### config.mk
export PLATFORM = asap7
export DESIGN_NAME = vec_pack
export DESIGN_NICKNAME = d
export VERILOG_FILES = /design/src/rtl/fifo_math_pkg.sv /design/src/rtl/vec_pack.sv
export SDC_FILE = /design/constraint.sdc
export NUM_CORES = 1
export LEC_CHECK = 0
export BUFFER_PORTS_ARGS = -buffer_cell BUFx2_ASAP7_75t_R
export CORE_MARGIN = 1.5
export CORE_UTILIZATION = 61
export CORNER = BC
export DETAILED_ROUTE_END_ITERATION = 16
export PLACE_DENSITY = 0.86
export SYNTH_ARGS = -nofsm -noshare
export SYNTH_HDL_FRONTEND = slang
export SYNTH_SLANG_ARGS = --single-unit
### constraint.sdc
# times in ps, capacitances in fF
create_clock -name clock -period 830 [get_ports clock]
set_clock_uncertainty 20 [all_clocks]
set_input_delay 124.5 -clock clock [delete_from_list [all_inputs] [get_ports clock]]
set_output_delay 124.5 -clock clock [all_outputs]
set_load 10 [all_outputs]
### src/rtl/fifo_math_pkg.sv
// -----------------------------------------------------------------------------
// fifo_math_pkg
// Shared constants and types for the fifo_math vector blocks.
//   DATA_WIDTH : width of one Q-format element
//   ARRAY_SIZE : default number of elements per vector
//   Q_BITS     : fractional bits of the Q format (used for printing only)
//   vec_t      : one vector; element k occupies bits [k*DATA_WIDTH +: DATA_WIDTH]
// -----------------------------------------------------------------------------
package fifo_math_pkg;

   localparam int DATA_WIDTH = 32;
   localparam int ARRAY_SIZE = 3;
   localparam int Q_BITS     = 10;

   // Element-major packing so that vec[k] selects a whole element.
   typedef logic [ARRAY_SIZE-1:0][DATA_WIDTH-1:0] vec_t;

endpackage

### src/rtl/vec_pack.sv
// -----------------------------------------------------------------------------
// vec_pack
// Pops scalars from a first-word-fall-through FIFO and groups every ARRAY_SIZE
// consecutive words into one vector, written into a downstream vector FIFO
// through a one-slot output register.
//
// Ports:
//   flush     in   pad and emit the partial vector (only with VEC_PACK_FLUSH_EN)
//   clock     in   system clock, rising edge
//   reset     in   asynchronous active-high reset
//   in        in   scalar FIFO head word, valid while in_empty=0
//   in_empty  in   scalar FIFO empty
//   in_rd_en  out  scalar FIFO pop (combinational)
//   out_din   out  vector to downstream FIFO, element 0 = first word popped
//   out_wr_en out  downstream write strobe (combinational)
//   out_full  in   downstream FIFO full
//
// Optional build macro: VEC_PACK_FLUSH_EN adds the flush input.
// -----------------------------------------------------------------------------
module vec_pack #(
   parameter int DATA_WIDTH = fifo_math_pkg::DATA_WIDTH,
   parameter int ARRAY_SIZE = fifo_math_pkg::ARRAY_SIZE
) (
`ifdef VEC_PACK_FLUSH_EN
   input  logic                                  flush,
`endif
   input  logic                                  clock,
   input  logic                                  reset,
   input  logic [DATA_WIDTH-1:0]                 in,
   input  logic                                  in_empty,
   output logic                                  in_rd_en,
   output logic [ARRAY_SIZE-1:0][DATA_WIDTH-1:0] out_din,
   output logic                                  out_wr_en,
   input  logic                                  out_full
);
   import fifo_math_pkg::*;

   localparam int IDX_W = (ARRAY_SIZE > 1) ? $clog2(ARRAY_SIZE) : 1;
   localparam logic [IDX_W-1:0] LAST_IDX = IDX_W'(ARRAY_SIZE - 1);

   typedef logic [ARRAY_SIZE-1:0][DATA_WIDTH-1:0] pvec_t;

   pvec_t            r_asm_buf;
   pvec_t            r_out_buf;
   logic [IDX_W-1:0] r_idx;
   logic             r_out_valid;

   logic  w_last;
   logic  w_stall;
   logic  w_pop;
   logic  w_complete;
   logic  w_accum;
   logic  w_load;
   pvec_t w_complete_vec;
   pvec_t w_load_vec;

   assign out_wr_en = r_out_valid & ~out_full;
   assign out_din   = r_out_buf;

   // Only the completing pop needs the slot; earlier words park in r_asm_buf,
   // so popping continues under backpressure until the vector is one short.
   assign w_last     = (r_idx == LAST_IDX);
   assign w_stall    = w_last & r_out_valid & ~out_wr_en;
   assign w_pop      = ~in_empty & ~w_stall & ~reset;
   assign in_rd_en   = w_pop;
   assign w_complete = w_pop & w_last;
   assign w_accum    = w_pop & ~w_last;

   // Completed vector: the incoming word becomes the top element.
   generate
      for (genvar gi = 0; gi < ARRAY_SIZE; gi++) begin : g_complete
         if (gi == ARRAY_SIZE - 1) begin : g_tail
            assign w_complete_vec[gi] = in;
         end else begin : g_body
            assign w_complete_vec[gi] = r_asm_buf[gi];
         end
      end
   endgenerate

`ifdef VEC_PACK_FLUSH_EN
   logic  w_flush_go;
   pvec_t w_flush_vec;

   // Flush emits a partial vector; it is ignored at idx=0 or on a completing
   // pop, and waits like a completing pop while the slot is held.
   assign w_flush_go = flush & (r_idx != '0) & ~w_complete
                       & ~(r_out_valid & ~out_wr_en);

   // Kept elements below idx, the word popped this cycle at idx, zeros above.
   always_comb begin
      w_flush_vec = '0;
      for (int k = 0; k < ARRAY_SIZE; k++) begin
         if (IDX_W'(k) < r_idx) begin
            w_flush_vec[k] = r_asm_buf[k];
         end else if ((IDX_W'(k) == r_idx) && w_pop) begin
            w_flush_vec[k] = in;
         end
      end
   end

   assign w_load     = w_complete | w_flush_go;
   assign w_load_vec = w_complete ? w_complete_vec : w_flush_vec;
`else
   assign w_load     = w_complete;
   assign w_load_vec = w_complete_vec;
`endif

   always_ff @(posedge clock or posedge reset) begin
      if (reset) begin
         r_asm_buf <= '0;
      end else begin
         for (int k = 0; k < ARRAY_SIZE; k++) begin
            if (w_accum && (r_idx == IDX_W'(k))) begin
               r_asm_buf[k] <= in;
            end
         end
      end
   end

   always_ff @(posedge clock or posedge reset) begin
      if (reset) begin
         r_idx       <= '0;
         r_out_valid <= 1'b0;
         r_out_buf   <= '0;
      end else if (w_load) begin
         // Refill wins over a same-cycle write of the old contents: no bubble.
         r_out_buf   <= w_load_vec;
         r_out_valid <= 1'b1;
         r_idx       <= '0;
      end else begin
         if (out_wr_en) begin
            r_out_valid <= 1'b0;
         end
         if (w_accum) begin
            r_idx <= r_idx + 1'b1;
         end
      end
   end

endmodule
# --- Word level (Yosys, flattened, before mapping) ---
# Index checks and enable logic that the tools add are counted.
word_totals:
  out_inout_bits: 98
  word_cells: 32
  register_bits: 163
classes:
  reduce_logical: 5
  n_eq_ne: 2
  n_mux: 4
  n_addsub: 1
  bitwise: 13
op_table:
  columns: ["operator", "n"]
  rows:
  - ["$and 1x1->1", 7]
  - ["$not 1->1", 6]
  - ["$mux 2", 2]
  - ["$reduce_bool 2->1", 2]
  - ["$add 2x1->2 const B", 1]
  - ["$eq 2x1->1 const B", 1]
  - ["$eq 2x2->1 const B", 1]
  - ["$logic_and 1x1->1", 2]
  - ["$logic_not 2->1", 1]
  - ["$mux 1", 2]

# --- Depth between registers and ports, before layout ---
# Gate-level depths: netlist of the first run.
logic_depth:
  word_depth: 10
  depth_mapped: 7
  ltp_nobuf: 4

# --- Worst setup path after synthesis of the first run ---
# OpenSTA, ideal clock, no wires.
synth_timing:
  kind: "input port to output port"
  start: "in out_full"
  end: "out in_rd_en"
  path_stages: 3
  arrival_time_ps: 180.4
  required_time_ps: 685.5
  n_path_buf: 0
  path_slack_ps: 505.1
  path_cell_list: "INVx1 -> OR4x1 -> AND2x2"
synth_between:
  elab_chain_len: 7
synth_lines:
  columns: ["element", "line", "text"]
  rows:
  - ["from (decl)", "vec_pack.sv:34", "input logic out_full"]
  - ["$not 1->1", "vec_pack.sv:57", "assign out_wr_en = r_out_valid & ~out_full;"]
  - ["$and 1x1->1", "vec_pack.sv:57", null]
  - ["$not 1->1", "vec_pack.sv:63", "assign w_stall = w_last & r_out_valid & ~out_wr_en;"]
  - ["$and 1x1->1", "vec_pack.sv:63", null]
  - ["$not 1->1", "vec_pack.sv:64", "assign w_pop = ~in_empty & ~w_stall & ~reset;"]
  - ["$and 1x1->1 (2 in a row)", "vec_pack.sv:64", null]
  - ["to (decl)", "vec_pack.sv:31", "output logic in_rd_en,"]
# Every way passes these cells.

# --- Final worst setup path of the first run ---
layout_timing:
  start: "in out_full"
  end: "reg r_out_buf, in the netlist out_din[80]"
layout_between:
  elab_chain_len: 8
layout_lines:
  columns: ["element", "line", "text"]
  rows:
  - ["$not 1->1", "vec_pack.sv:57", null]
  - ["$and 1x1->1", "vec_pack.sv:57", null]
  - ["$not 1->1", "vec_pack.sv:63", null]
  - ["$and 1x1->1", "vec_pack.sv:63", null]
  - ["$not 1->1", "vec_pack.sv:64", null]
  - ["$and 1x1->1 (2 in a row)", "vec_pack.sv:64", null]
  - ["$and 1x1->1", "vec_pack.sv:66", "assign w_complete = w_pop & w_last;"]
  - ["to (signal assigned)", "vec_pack.sv:127", "r_out_buf <= w_load_vec;"]
  - ["to (decl)", "vec_pack.sv:44", "pvec_t r_out_buf;"]
# Every way passes these cells.
# A chain may end at the register's enable or synchronous reset.

==> results of run 1 <==
logic make-up after synthesis:
family	share of synthesized area, %
AO/OA/AOI/OAI	23.2
buffers and inverters	8.58
flip-flops	59.2
other	0.0419
AND/OR/NAND/NOR	8.93
cells in the mapped netlist:
master         n
AOI21x1       64
OA21x2       160
BUFx4f         5
NAND2x1       64
TIEHIx1        1
NOR2x2         2
AND2x2         1
AO21x1         2
NOR2x1         1
BUFx3          9
NAND2x2        1
OR3x1         32
INVx2          1
OR4x1          3
BUFx2         22
BUFx6f         7
INVx1        100
OAI21x1        2
BUFx12f        2
DFFASRHQNx1  163
metrics by stage:
stage	util (%)	cells	area [um2]
final	76.1	1023	126
after global routing	76.1	1023	126
after CTS	76.1	1023	126
after detailed placement	72.7	991	120
after global placement	72.5	990	120
after floorplan	-	804	111
registers in the layout (all words and copies together), names as in the netlist:
signal	cells
r_out_valid	1
r_idx	2
r_asm_buf	64
out_din	96
worst paths after layout:
path	from	endpoint	slack, ps
worst min register to register	r_asm_buf[45]	out_din[45]	18
max in group asynchronous	reset	out_din[13]	551
min in group asynchronous	reset	r_idx[0]	75
worst min-delay path	r_asm_buf[45]	out_din[45]	18
worst max-delay path	out_full	out_din[80]	411
worst max register to register	r_out_valid	out_din[80]	433
cell type report:
cell class	count	area share, %
tap	94	2.18
tie	163	5.67
multi-input combinational	332	26.7
clock inverter	5	0.313
timing repair buffer	138	8.25
clock buffer	27	4.18
inverter	101	3.55
sequential	163	49.2
power by group through the flow:
stage	logic [mW]	registers [mW]	clock network, mW
2_1_floorplan	0.671	0.627	0
3_3_place_gp	0.786	0.632	0
3_5_place_dp	0.793	0.634	0
4_1_cts	0.797	0.628	0.288
5_1_grt	0.821	0.636	0.297
6_report	0.794	0.628	0.287
per-layer routing:
metal,vias up,part of all wire [%]
M6,0,0
M5,0,3.5
M2,3797,33
M4,91,12
M1,2441,-
M7,-,0
M3,549,51
worst register-to-register path, stage by stage (launching register included):
cell	delay (ps)
DFFASRHQNx1	50
INVx2	9
AO21x2	54
NOR2x2	117
BUFx3	84
OA21x2	48
==> reports/qor_table.md, run 1 <==
| Quantity | This run | Unit |
|:---|:---|:---|
| CTS H-Tree Depth | 4 | - |
| Post-layout total power | 1.71 | mW |
| Detailed Route Iter0 Violations | 208 | - |
| M2 capacity usage during global routing | 22.0 | % |
| Worst IR drop on VDD | 2.96 | mV |
| Core region area | 165 | um2 |
| Number of cells on the worst reg-to-reg path | 5 | - |
| Area growth syn-to-layout | 20.5 | % |
| Status | finished, final reports clean | - |
| Largest net degree at the start of global routing | 66 | - |
| Buf/Inv on CP | 2 | - |
| Count of final setup violators | 0 | - |
| Number of max-slew violations in the final report | 0 | - |
| Final Cycle Share | 50.5 | % |
| Start-to-end type of the worst setup path | in -> reg | - |
| Floorplan die height | 16.1 | um |
| Average via count per standard cell | 6.72 | - |
| Internal power | 986 | uW |
| Antenna Cells | 0 | - |
| Count of yosys warnings during synthesis | 1 | - |
| Endpoint arrival time on the critical path | 441 | ps |
| M2 wire length | 683 | um |
| Register cell area after layout | 61.8 | um2 |
| Clock tree root buffer cell | BUFx4 | - |
| Critical-path cell with the highest stage delay | NOR2x2 | - |
| Number of vias in the routed layout | 6878 | - |
| TritonCTS Sinks | 163 | - |
| Detailed-placement wirelength estimate | 1370 | um |
| Most used routing layer in global routing | M2 | - |
| NumNets Final | 952 | - |
| Final routed wirelength across all metal layers | 2060 | um |
| Tightest Hold Check Type | reg -> reg | - |
| Critical path cell sequence | BUFx2, AO21x2, NOR2x2, BUFx3, OA21x2 | - |
| Via count of the first global-routing pass | 6513 | - |
| Count of antenna-violating nets left after detailed routing | 0 | - |
| Layout cell share with drive strength beyond 1 | 36.5 | % |
| Fmax | 2.39 | GHz |
| # Post-CTS Setup Buffers | 0 | - |
| Total count of hold-check failures in the final report | 0 | - |
| Leakage power | 59.3 | nW |
| Switch share | 42.3 | % |
| Power density over cell area | 13600 | nW/um2 |
| Buffers added on ports | 133 | - |
| Time the final worst path needs with I/O delays and setup | 419 | ps |
| Share of synthesized area occupied by flip-flops and latches | 59.2 | % |
| Critical Path Stages | 5 | - |
| DIE WIDTH | 16.1 | um |
| Cell family contributing the most delay on the critical path | simple AND/OR/NAND/NOR gates | - |
| Num ports | 134 | - |
| Area share of the largest cell type after synthesis | 59.2 | % |
| Number of max-capacitance violations reported | 0 | - |
| GR Util All Layers | 9.79 | % |
| Sequential share of power | 36.7 | % |
| Combinational share of power | 46.5 | % |
| Switching Power | 722 | uW |
| Slew at the pin with the worst max-slew slack | 287 | ps |
| Clk Latency, worst-skew pair | 61 | ps |
| Pre-CTS worst setup slack | 368 | ps |
| Post-route setup slack | 411 | ps |
| Total of hold buffers inserted after clock tree synthesis | 0 | - |
| Maximum buffer depth of the clock tree | 2 | - |
| Die area | 258 | um2 |
| Sum of negative setup slack | 0 | ps |
| Clock network power share | 16.8 | % |
| Total standard cell area after synthesis | 104 | um2 |
| WL/cell | 2.01 | um |
| Clock-pin slew on the worst setup and hold paths | 12 | ps |
| Hold depth | 1 | - |
| Largest fanout of any net on the critical path | 50 | - |
| Placement row count | 47 | - |
| WL M3 | 1060 | um |
| Worst hold slack after final layout | 17.7 | ps |
| Syn_area_per_cell | 0.162 | um2 |
| Global route overflow | 0 | - |
| Critical path endpoint category | flop | - |
| Synthesized netlist cell count | 642 | - |
| Post-synthesis register bit count | 163 | - |
| Required time reported for the critical path endpoint | 853 | ps |
| Slew margin rel. | 10.3 | % |
| Filler Cells Inserted | 786 | - |
| Top library cells by usage in the layout, fill and taps aside | 163 x DFFASRHQNx1, 163 x TIEHIx1, 160 x OA21x2 | - |
| 1st-pass router iterations | 4 | - |
| CTS buffer count | 17 | - |
| Routability-driven placement congestion ratio | 0.572 | - |
| First-pass GRT wire length | 3360 | um |
| Yosys top cell by area | DFFASRHQNx1 | - |
| Unrepaired setup endpoints after global routing | no | - |
| Startpoint class of the critical path | primary input | - |
| Number of unique standard cell types used by synthesis | 20 | - |
| Detail Route M4 WL | 240 | um |
| Number of remaining DRC errors | 0 | - |
| Biggest area contributors in the synthesized netlist | DFFASRHQNx1 59%, OA21x2 16%, AOI21x1 7.2% | - |
| Multi-input logic area | 33.6 | um2 |
| M3 GRT Util | 20.0 | % |
| Global routing usage on M4 | 3.05 | % |
| Initial core utilization | 63.2 | % |
| Largest stage delay on the critical path | 99 | ps |
| Post_cts resized | 0 | - |
| CTS tree | done | - |
Note: power is estimated with default switching activity, not from simulation.
==> run 2, diff against run 1 <==
Settings changed: ABC_AREA set to 1, CORE_UTILIZATION 61 to 59, PLACE_DENSITY 0.86 to 0.83.
Clock period 830 ps to 420 ps, I/O delays scaled along.
==> run 2 against run 1 <==
Compared with the run above:
- synthesized area up 24%
- via count grew 17%
- wire length increased by 18%
- clock power grew 82%
- flip-flop and latch count did not move
- critical path type is now reg -> out
- critical endpoint is now in_rd_en
==> reports/qor_table.md, run 2 <==
| Quantity | This run | Unit | vs previous |
|:---|:---|:---|:---|
| RR Endpoint | r_asm_buf[37] | - |  |
| Layout cell share with drive strength beyond 1 | 28.7 | % | -7.8 points |
| Fmax | 3.05 | GHz |  |
| Syn_area_per_cell | 0.153 | um2 | -6.1% |
| Slack of the worst reg-to-reg path | 158 | ps | -275 ps |
| Count of yosys warnings during synthesis | 1 | - | unchanged |
| Global route overflow | 0 | - | unchanged |
| CTS tree | done | - |  |
| Hold path endpoint | out_din[74] | - |  |
| Critical path endpoint category | primary output | - |  |
| Average via count per standard cell | 6.35 | - | -5.6% |
| Required time reported for the critical path endpoint | 337 | ps | -516 ps |
| Buffers added on ports | 133 | - | unchanged |
| Number of cells on the worst reg-to-reg path | 6 | - | +1 |
| Status | finished, final reports clean | - |  |
| Antenna Cells | 0 | - | unchanged |
| Largest stage delay on the critical path | 56 | ps | -43 ps |
| Final Cycle Share | 78.1 | % |  |
| Largest fanout of any net on the critical path | 28 | - | -44% |
| Slew at the pin with the worst max-slew slack | 230 | ps | -56.9 ps |
| Area growth syn-to-layout | 18.1 | % |  |
| Clock-pin slew on the worst setup and hold paths | 14 | ps | +2 ps |
| WL/cell | 1.90 | um | -5.5% |
| Leading cell type in the layout, fill and taps excluded | INVx1 | - |  |
| Switch share | 45.6 | % | +3.3 points |
| Initial core utilization | 60.0 | % | -3.2 points |
| Worst IR drop on VDD | 6.11 | mV | +110% |
| 1st-pass router iterations | 3 | - | -1 |
| Switching Power | 1.56 | mW | +120% |
| Post-synthesis register bit count | 163 | - | unchanged |
| Slew margin rel. | 28.1 | % | +18 points |
| Async set-reset flop share out of synthesis | 100 | % | unchanged |
| Total standard cell area after synthesis | 129 | um2 | +24% |
| Area share of the largest cell type after synthesis | 47.8 | % | -11 points |
| Number of unique standard cell types used by synthesis | 19 | - | -5.0% |
| TritonCTS Sinks | 163 | - | unchanged |
| Number of max-capacitance violations reported | 0 | - | unchanged |
| Standard cell area after detailed placement | 145 | um2 | +21% |
| Die area | 317 | um2 | +23% |
| Tightest Hold Check Type | in -> reg | - |  |
| Largest net degree at the start of global routing | 66 | - | unchanged |
| GR Util All Layers | 9.35 | % | -0.44 points |
| Critical-path cell with the highest stage delay | NAND2x2 | - |  |
| Synthesized netlist cell count | 848 | - | +32% |
| CTS H-Tree Depth | 4 | - | unchanged |
| Unrepaired setup endpoints after global routing | no | - |  |
| Core region area | 216 | um2 | +31% |
| Cell family contributing the most delay on the critical path | simple AND/OR/NAND/NOR gates | - |  |
| Origin of the worst min-delay path | in[10] | - |  |
| Ys flop type | DFFASRHQNx1 | - |  |
| Startpoint class of the critical path | flop | - |  |
| NumNets Final | 1188 | - | +25% |
| Critical path cell sequence | INVx1, NAND2x2, OA21x2, BUFx2 | - |  |
| Count of antenna-violating nets left after detailed routing | 0 | - | unchanged |
| Startpoint of the lowest-slack register-to-register path | r_idx[1] | - |  |
| Maximum buffer depth of the clock tree | 2 | - | unchanged |
| Placement row count | 54 | - | +15% |
| Leakage power | 63.8 | nW | +7.5% |
| Detailed-placement wirelength estimate | 1610 | um | +17% |
| Power density over cell area | 22400 | nW/um2 | +65% |
| Top library cells by usage in the layout, fill and taps aside | 195 x INVx1, 176 x NAND2x1, 169 x BUFx2 | - |  |
| Endpoint arrival time on the critical path | 245 | ps | -196 ps |
| Floorplan die height | 17.8 | um | +11% |
| Via count of the first global-routing pass | 7661 | - | +18% |
| Filler Cells Inserted | 1033 | - | +31% |
| Routability-driven placement congestion ratio | 0.533 | - | -6.7% |
| Final routed wirelength across all metal layers | 2420 | um | +18% |
| Share of synthesized area occupied by flip-flops and latches | 47.8 | % | -11 points |
| Yosys top cell by area | DFFASRHQNx1 | - |  |
| Sum of negative setup slack | 0 | ps | unchanged |
| Most frequent cell after synthesis | INVx1 | - |  |
| CTS buffer count | 17 | - | unchanged |
| Post_cts resized | 0 | - | unchanged |
| Buf/Inv on CP | 2 | - | unchanged |
| Clock tree root buffer cell | BUFx4 | - |  |
| Clock network power share | 15.2 | % | -1.6 points |
| Post-Layout Inst Area | 153 | um2 | +22% |
| First-pass GRT wire length | 3920 | um | +17% |
| Hold depth | 4 | - | +3 |
| Biggest area contributors in the synthesized netlist | DFFASRHQNx1 48%, AO31x2 17%, NAND2x1 12% | - |  |
| Time the final worst path needs with I/O delays and setup | 328 | ps |  |
| Number of vias in the routed layout | 8078 | - | +17% |
| Combinational share of power | 50.6 | % | +4.1 points |
| Detailed Route Iter0 Violations | 228 | - | +9.6% |
| Count of final setup violators | 0 | - | unchanged |
| Internal power | 1.87 | mW | +89% |
| Number of max-slew violations in the final report | 0 | - | unchanged |
| Num ports | 134 | - | unchanged |
| Most common library cells after synthesis | 196 x INVx1, 177 x NAND2x1, 163 x DFFASRHQNx1 | - |  |
| Total count of hold-check failures in the final report | 0 | - | unchanged |
| Largest register FFs | 96 | - | unchanged |
| Worst setup path start | r_out_valid | - |  |
| Post-layout total power | 3.43 | mW | +100% |
| Number of remaining DRC errors | 0 | - | unchanged |
| DIE WIDTH | 17.8 | um | +11% |
| Start-to-end type of the worst setup path | reg -> out | - |  |
| Clk Latency, worst-skew pair | 64 | ps | +2 ps |
| Sequential share of power | 34.2 | % | -2.5 points |
| Critical Path Stages | 4 | - | -1 |
-- run 2: worst max path at each step --
| stage | slack (ps) | end |
|---|---|---|
| after floorplan | 31 | out_din[0] |
| after global placement | 134 | r_asm_buf[12] |
| after detailed placement | 132 | r_asm_buf[23] |
| after CTS | 90 | in_rd_en |
| after global routing | 80 | in_rd_en |
| final | 92 | in_rd_en |
-- run 2: worst min-delay path, cell delays in order --
cell	delay, ps
BUFx2	11
BUFx2	14
NAND2x1	8
NAND2x1	6
-- run 2: repair_timing --
item,4_1_cts,5_1_grt
setup buffers,0,0
hold endpoints to repair,32,0
hold buffers,32,0
-- run 2: metal layers --
metal  routed length [um]  share of wire [%]  vias to the layer above  track usage [%]
M1                      -                  -                     3006                -
M2                    911                 38                     4448             21.9
M3                   1220                 50                      532             18.9
M4                    218                9.0                       92             2.79
M5                     69                2.9                        0             2.21
M6                      0                  0                        0                0
M7                      0                  0                        -                0
-- run 2: cell families (layout without fill, tap and decap cells) --
family                 after synthesis  after routing  synth area share [%]
AND/OR/NAND/NOR                    267            267                  19.2
buffers and inverters              253            408                  11.1
AO/OA/AOI/OAI                      164            164                  22.0
flip-flops                         163            163                  47.8
other                                1            163                0.0338
-- run 2: power groups by stage --
stage	clock, mW	sequential, mW	combinational [mW]
after floorplan	0	1.16	1.46
after global placement	0	1.18	1.71
after detailed placement	0	1.18	1.73
after CTS	0.523	1.17	1.74
after global routing	0.544	1.19	1.79
final	0.521	1.17	1.74
-- run 2: area by class of cell --
type,count,area (um2),area share (%)
clock buffers,25,4.48,2.93
clock inverters,7,0.554,0.363
inverters,198,8.72,5.71
multi-input cells,431,53.3,34.9
flip-flops and latches,163,61.8,40.4
well taps,108,3.15,2.06
tie cells,163,7.13,4.67
repair buffers,178,13.7,9.00
-- run 2: through the flow --
| stage | hold WS [ps] | setup slack, ps | utilization, % | cells |
|---|---|---|---|---|
| 2_1_floorplan | 26.7 | 30.8 | - | 1010 |
| 3_3_place_gp | 28.5 | 134 | 67.4 | 1209 |
| 3_5_place_dp | 28.5 | 132 | 67.4 | 1209 |
| 4_1_cts | 4.65 | 90.3 | 70.8 | 1273 |
| 5_1_grt | 2.82 | 80.0 | 70.8 | 1273 |
| 6_report | 5.27 | 92.0 | 70.8 | 1273 |
==> run 3, diff against run 2 <==
Settings changed: ABC_AREA 1 to 0, CORE_UTILIZATION 59 to 57, PLACE_DENSITY 0.83 to 0.82.
Clock period 420 ps to 310 ps, I/O delays scaled along.
==> run 3 against run 2 <==
Compared with the run above:
- sequential share of layout area up 6.6 points
- clock power increased by 36%
- largest power group unchanged
- power increased by 32%
- critical endpoint unchanged
- highest routed layer unchanged
==> reports/qor_table.md, run 3 (synthesis results as in run 1) <==
| Quantity | This run | Unit | vs previous |
|:---|:---|:---|:---|
| WL/cell | 1.91 | um | +0.43% |
| Largest fanout of any net on the critical path | 4 | - | -86% |
| Number of max-slew violations in the final report | 0 | - | unchanged |
| Top library cells by usage in the layout, fill and taps aside | 205 x BUFx2, 163 x DFFASRHQNx1, 163 x TIEHIx1 | - |  |
| Leakage power | 63.3 | nW | -0.81% |
| Tightest Hold Check Type | in -> reg | - |  |
| Multi-input logic area | 33.6 | um2 | -37% |
| Via count of the first global-routing pass | 6715 | - | -12% |
| Slew at the pin with the worst max-slew slack | 143 | ps | -87.2 ps |
| Slew margin rel. | 55.3 | % | +27 points |
| Area growth syn-to-layout | 25.9 | % |  |
| Antenna Cells | 0 | - | unchanged |
| Largest register FFs | 96 | - | unchanged |
| NumNets Final | 1030 | - | -13% |
| Routability-driven placement congestion ratio | 0.554 | - | +3.8% |
| Layout cell share with drive strength beyond 1 | 41.4 | % | +13 points |
| Global route overflow | 0 | - | unchanged |
| Number of max-capacitance violations reported | 0 | - | unchanged |
| Largest net degree at the start of global routing | 97 | - | +47% |
| CTS H-Tree Depth | 4 | - | unchanged |
| Unrepaired setup endpoints after global routing | no | - |  |
| Num ports | 134 | - | unchanged |
| Required time reported for the critical path endpoint | 244 | ps | -94 ps |
| Detailed-placement wirelength estimate | 1380 | um | -15% |
| TritonCTS Sinks | 163 | - | unchanged |
| Leading cell type in the layout, fill and taps excluded | BUFx2 | - |  |
| Clk Latency, worst-skew pair | 62 | ps | -2 ps |
| Register cell area after layout | 61.8 | um2 | unchanged |
| First-pass GRT wire length | 3390 | um | -14% |
| Critical path endpoint category | primary output | - |  |
| Switch share | 43.1 | % | -2.5 points |
| Maximum buffer depth of the clock tree | 2 | - | unchanged |
| Fmax | 3.74 | GHz |  |
| Filler Cells Inserted | 877 | - | -15% |
| Number of vias in the routed layout | 7142 | - | -12% |
| Sum of negative setup slack | 0 | ps | unchanged |
| Initial core utilization | 58.4 | % | -1.6 points |
| Final Cycle Share | 86.2 | % |  |
| Die area | 273 | um2 | -14% |
| Final routed wirelength across all metal layers | 2110 | um | -13% |
| Utilization after layout | 73.6 | % | +2.7 points |
| Clock network power share | 15.7 | % | +0.5 points |
| CTS tree | done | - |  |
| Total count of hold-check failures in the final report | 0 | - | unchanged |
| Buffers added on ports | 133 | - | unchanged |
| Worst IR drop on VDD | 8.84 | mV | +45% |
| Clock tree root buffer cell | BUFx4 | - |  |
| Worst hold slack after final layout | 3.02 | ps | -2.25 ps |
| GR Util All Layers | 9.62 | % | +0.27 points |
| Combinational share of power | 47.2 | % | -3.4 points |
| Detailed Route Iter0 Violations | 168 | - | -26% |
| Start-to-end type of the worst setup path | reg -> out | - |  |
| DIE WIDTH | 16.5 | um | -7.2% |
| Post-layout total power | 4.53 | mW | +32% |
| Count of final setup violators | 0 | - | unchanged |
| Clock-pin slew on the worst setup and hold paths | 15 | ps | +2 ps |
| Startpoint class of the critical path | flop | - |  |
| Post_cts resized | 0 | - | unchanged |
| Number of remaining DRC errors | 0 | - | unchanged |
| Time the final worst path needs with I/O delays and setup | 267 | ps |  |
| Core region area | 179 | um2 | -17% |
| Power density over cell area | 34500 | nW/um2 | +54% |
| Sequential share of power | 37.1 | % | +2.9 points |
| CTS buffer count | 17 | - | unchanged |
| Count of antenna-violating nets left after detailed routing | 0 | - | unchanged |
| Endpoint arrival time on the critical path | 201 | ps | -44 ps |
| Average via count per standard cell | 6.46 | - | +1.9% |
| 1st-pass router iterations | 4 | - | +1 |
| Status | finished, final reports clean | - |  |
| Internal power | 2.58 | mW | +38% |
| Floorplan die height | 16.5 | um | -7.2% |
| Placement row count | 49 | - | -9.3% |
| Switching Power | 1.95 | mW | +25% |
[run 3: worst paths after layout]
path	from	end	slack (ps)	cells after the start
max in group asynchronous	reset	out_din[71]	171	4
min	in[2]	r_asm_buf[34]	3	4
min reg2reg	r_asm_buf[13]	out_din[13]	17	1
max	r_idx[0]	in_rd_en	43	4
max reg2reg	r_out_valid	out_din[31]	74	5
min in group asynchronous	reset	r_out_valid	9	3
[run 3: layout make-up]
| class | count | share of cell area [%] |
|---|---|---|
| inverters | 101 | 3.40 |
| clock inverters | 10 | 0.655 |
| tie cells | 163 | 5.43 |
| repair buffers | 216 | 12.5 |
| flip-flops and latches | 163 | 47.0 |
| well taps | 98 | 2.18 |
| multi-input cells | 332 | 25.5 |
| clock buffers | 22 | 3.24 |
[run 3: layer usage]
metal	track usage, %	vias to the layer above	wire (um)
M4	3.08	86	245
M5	2.67	0	80
M3	19.3	506	1050
M1	-	2597	-
M2	22.3	3953	729
M7	0	-	0
M6	0	0	0
[run 3: worst max-delay path, cell delays in order, from the launching register on]
cell and delay [ps]:
DFFASRHQNx1 55, INVx1 13, OR4x1 27, AND2x2 17
BUFx2 26
[run 3: what timing repair did]
action | 4_1_cts | 5_1_grt
setup buffers | 0 | 0
hold buffers | 71 | 0
endpoints found under the hold margin | 108 | 0
[run 3: power by group through the flow]
stage | clock, mW | sequential [mW] | combinational (mW)
floorplan | 0 | 1.67 | 1.80
global placement | 0 | 1.69 | 2.10
detailed placement | 0 | 1.70 | 2.12
CTS | 0.714 | 1.68 | 2.15
global route | 0.737 | 1.70 | 2.21
finish | 0.711 | 1.68 | 2.14
[run 3: metrics by stage]
| step | setup WS, ps | std cells | instance area [um2] |
|---|---|---|---|
| after detailed placement | 85.3 | 1002 | 121 |
| final | 42.7 | 1105 | 131 |
| after floorplan | 95.3 | 804 | 111 |
| after global placement | 87.4 | 1002 | 121 |
| after global routing | 34.0 | 1105 | 131 |
| after CTS | 41.7 | 1105 | 131 |
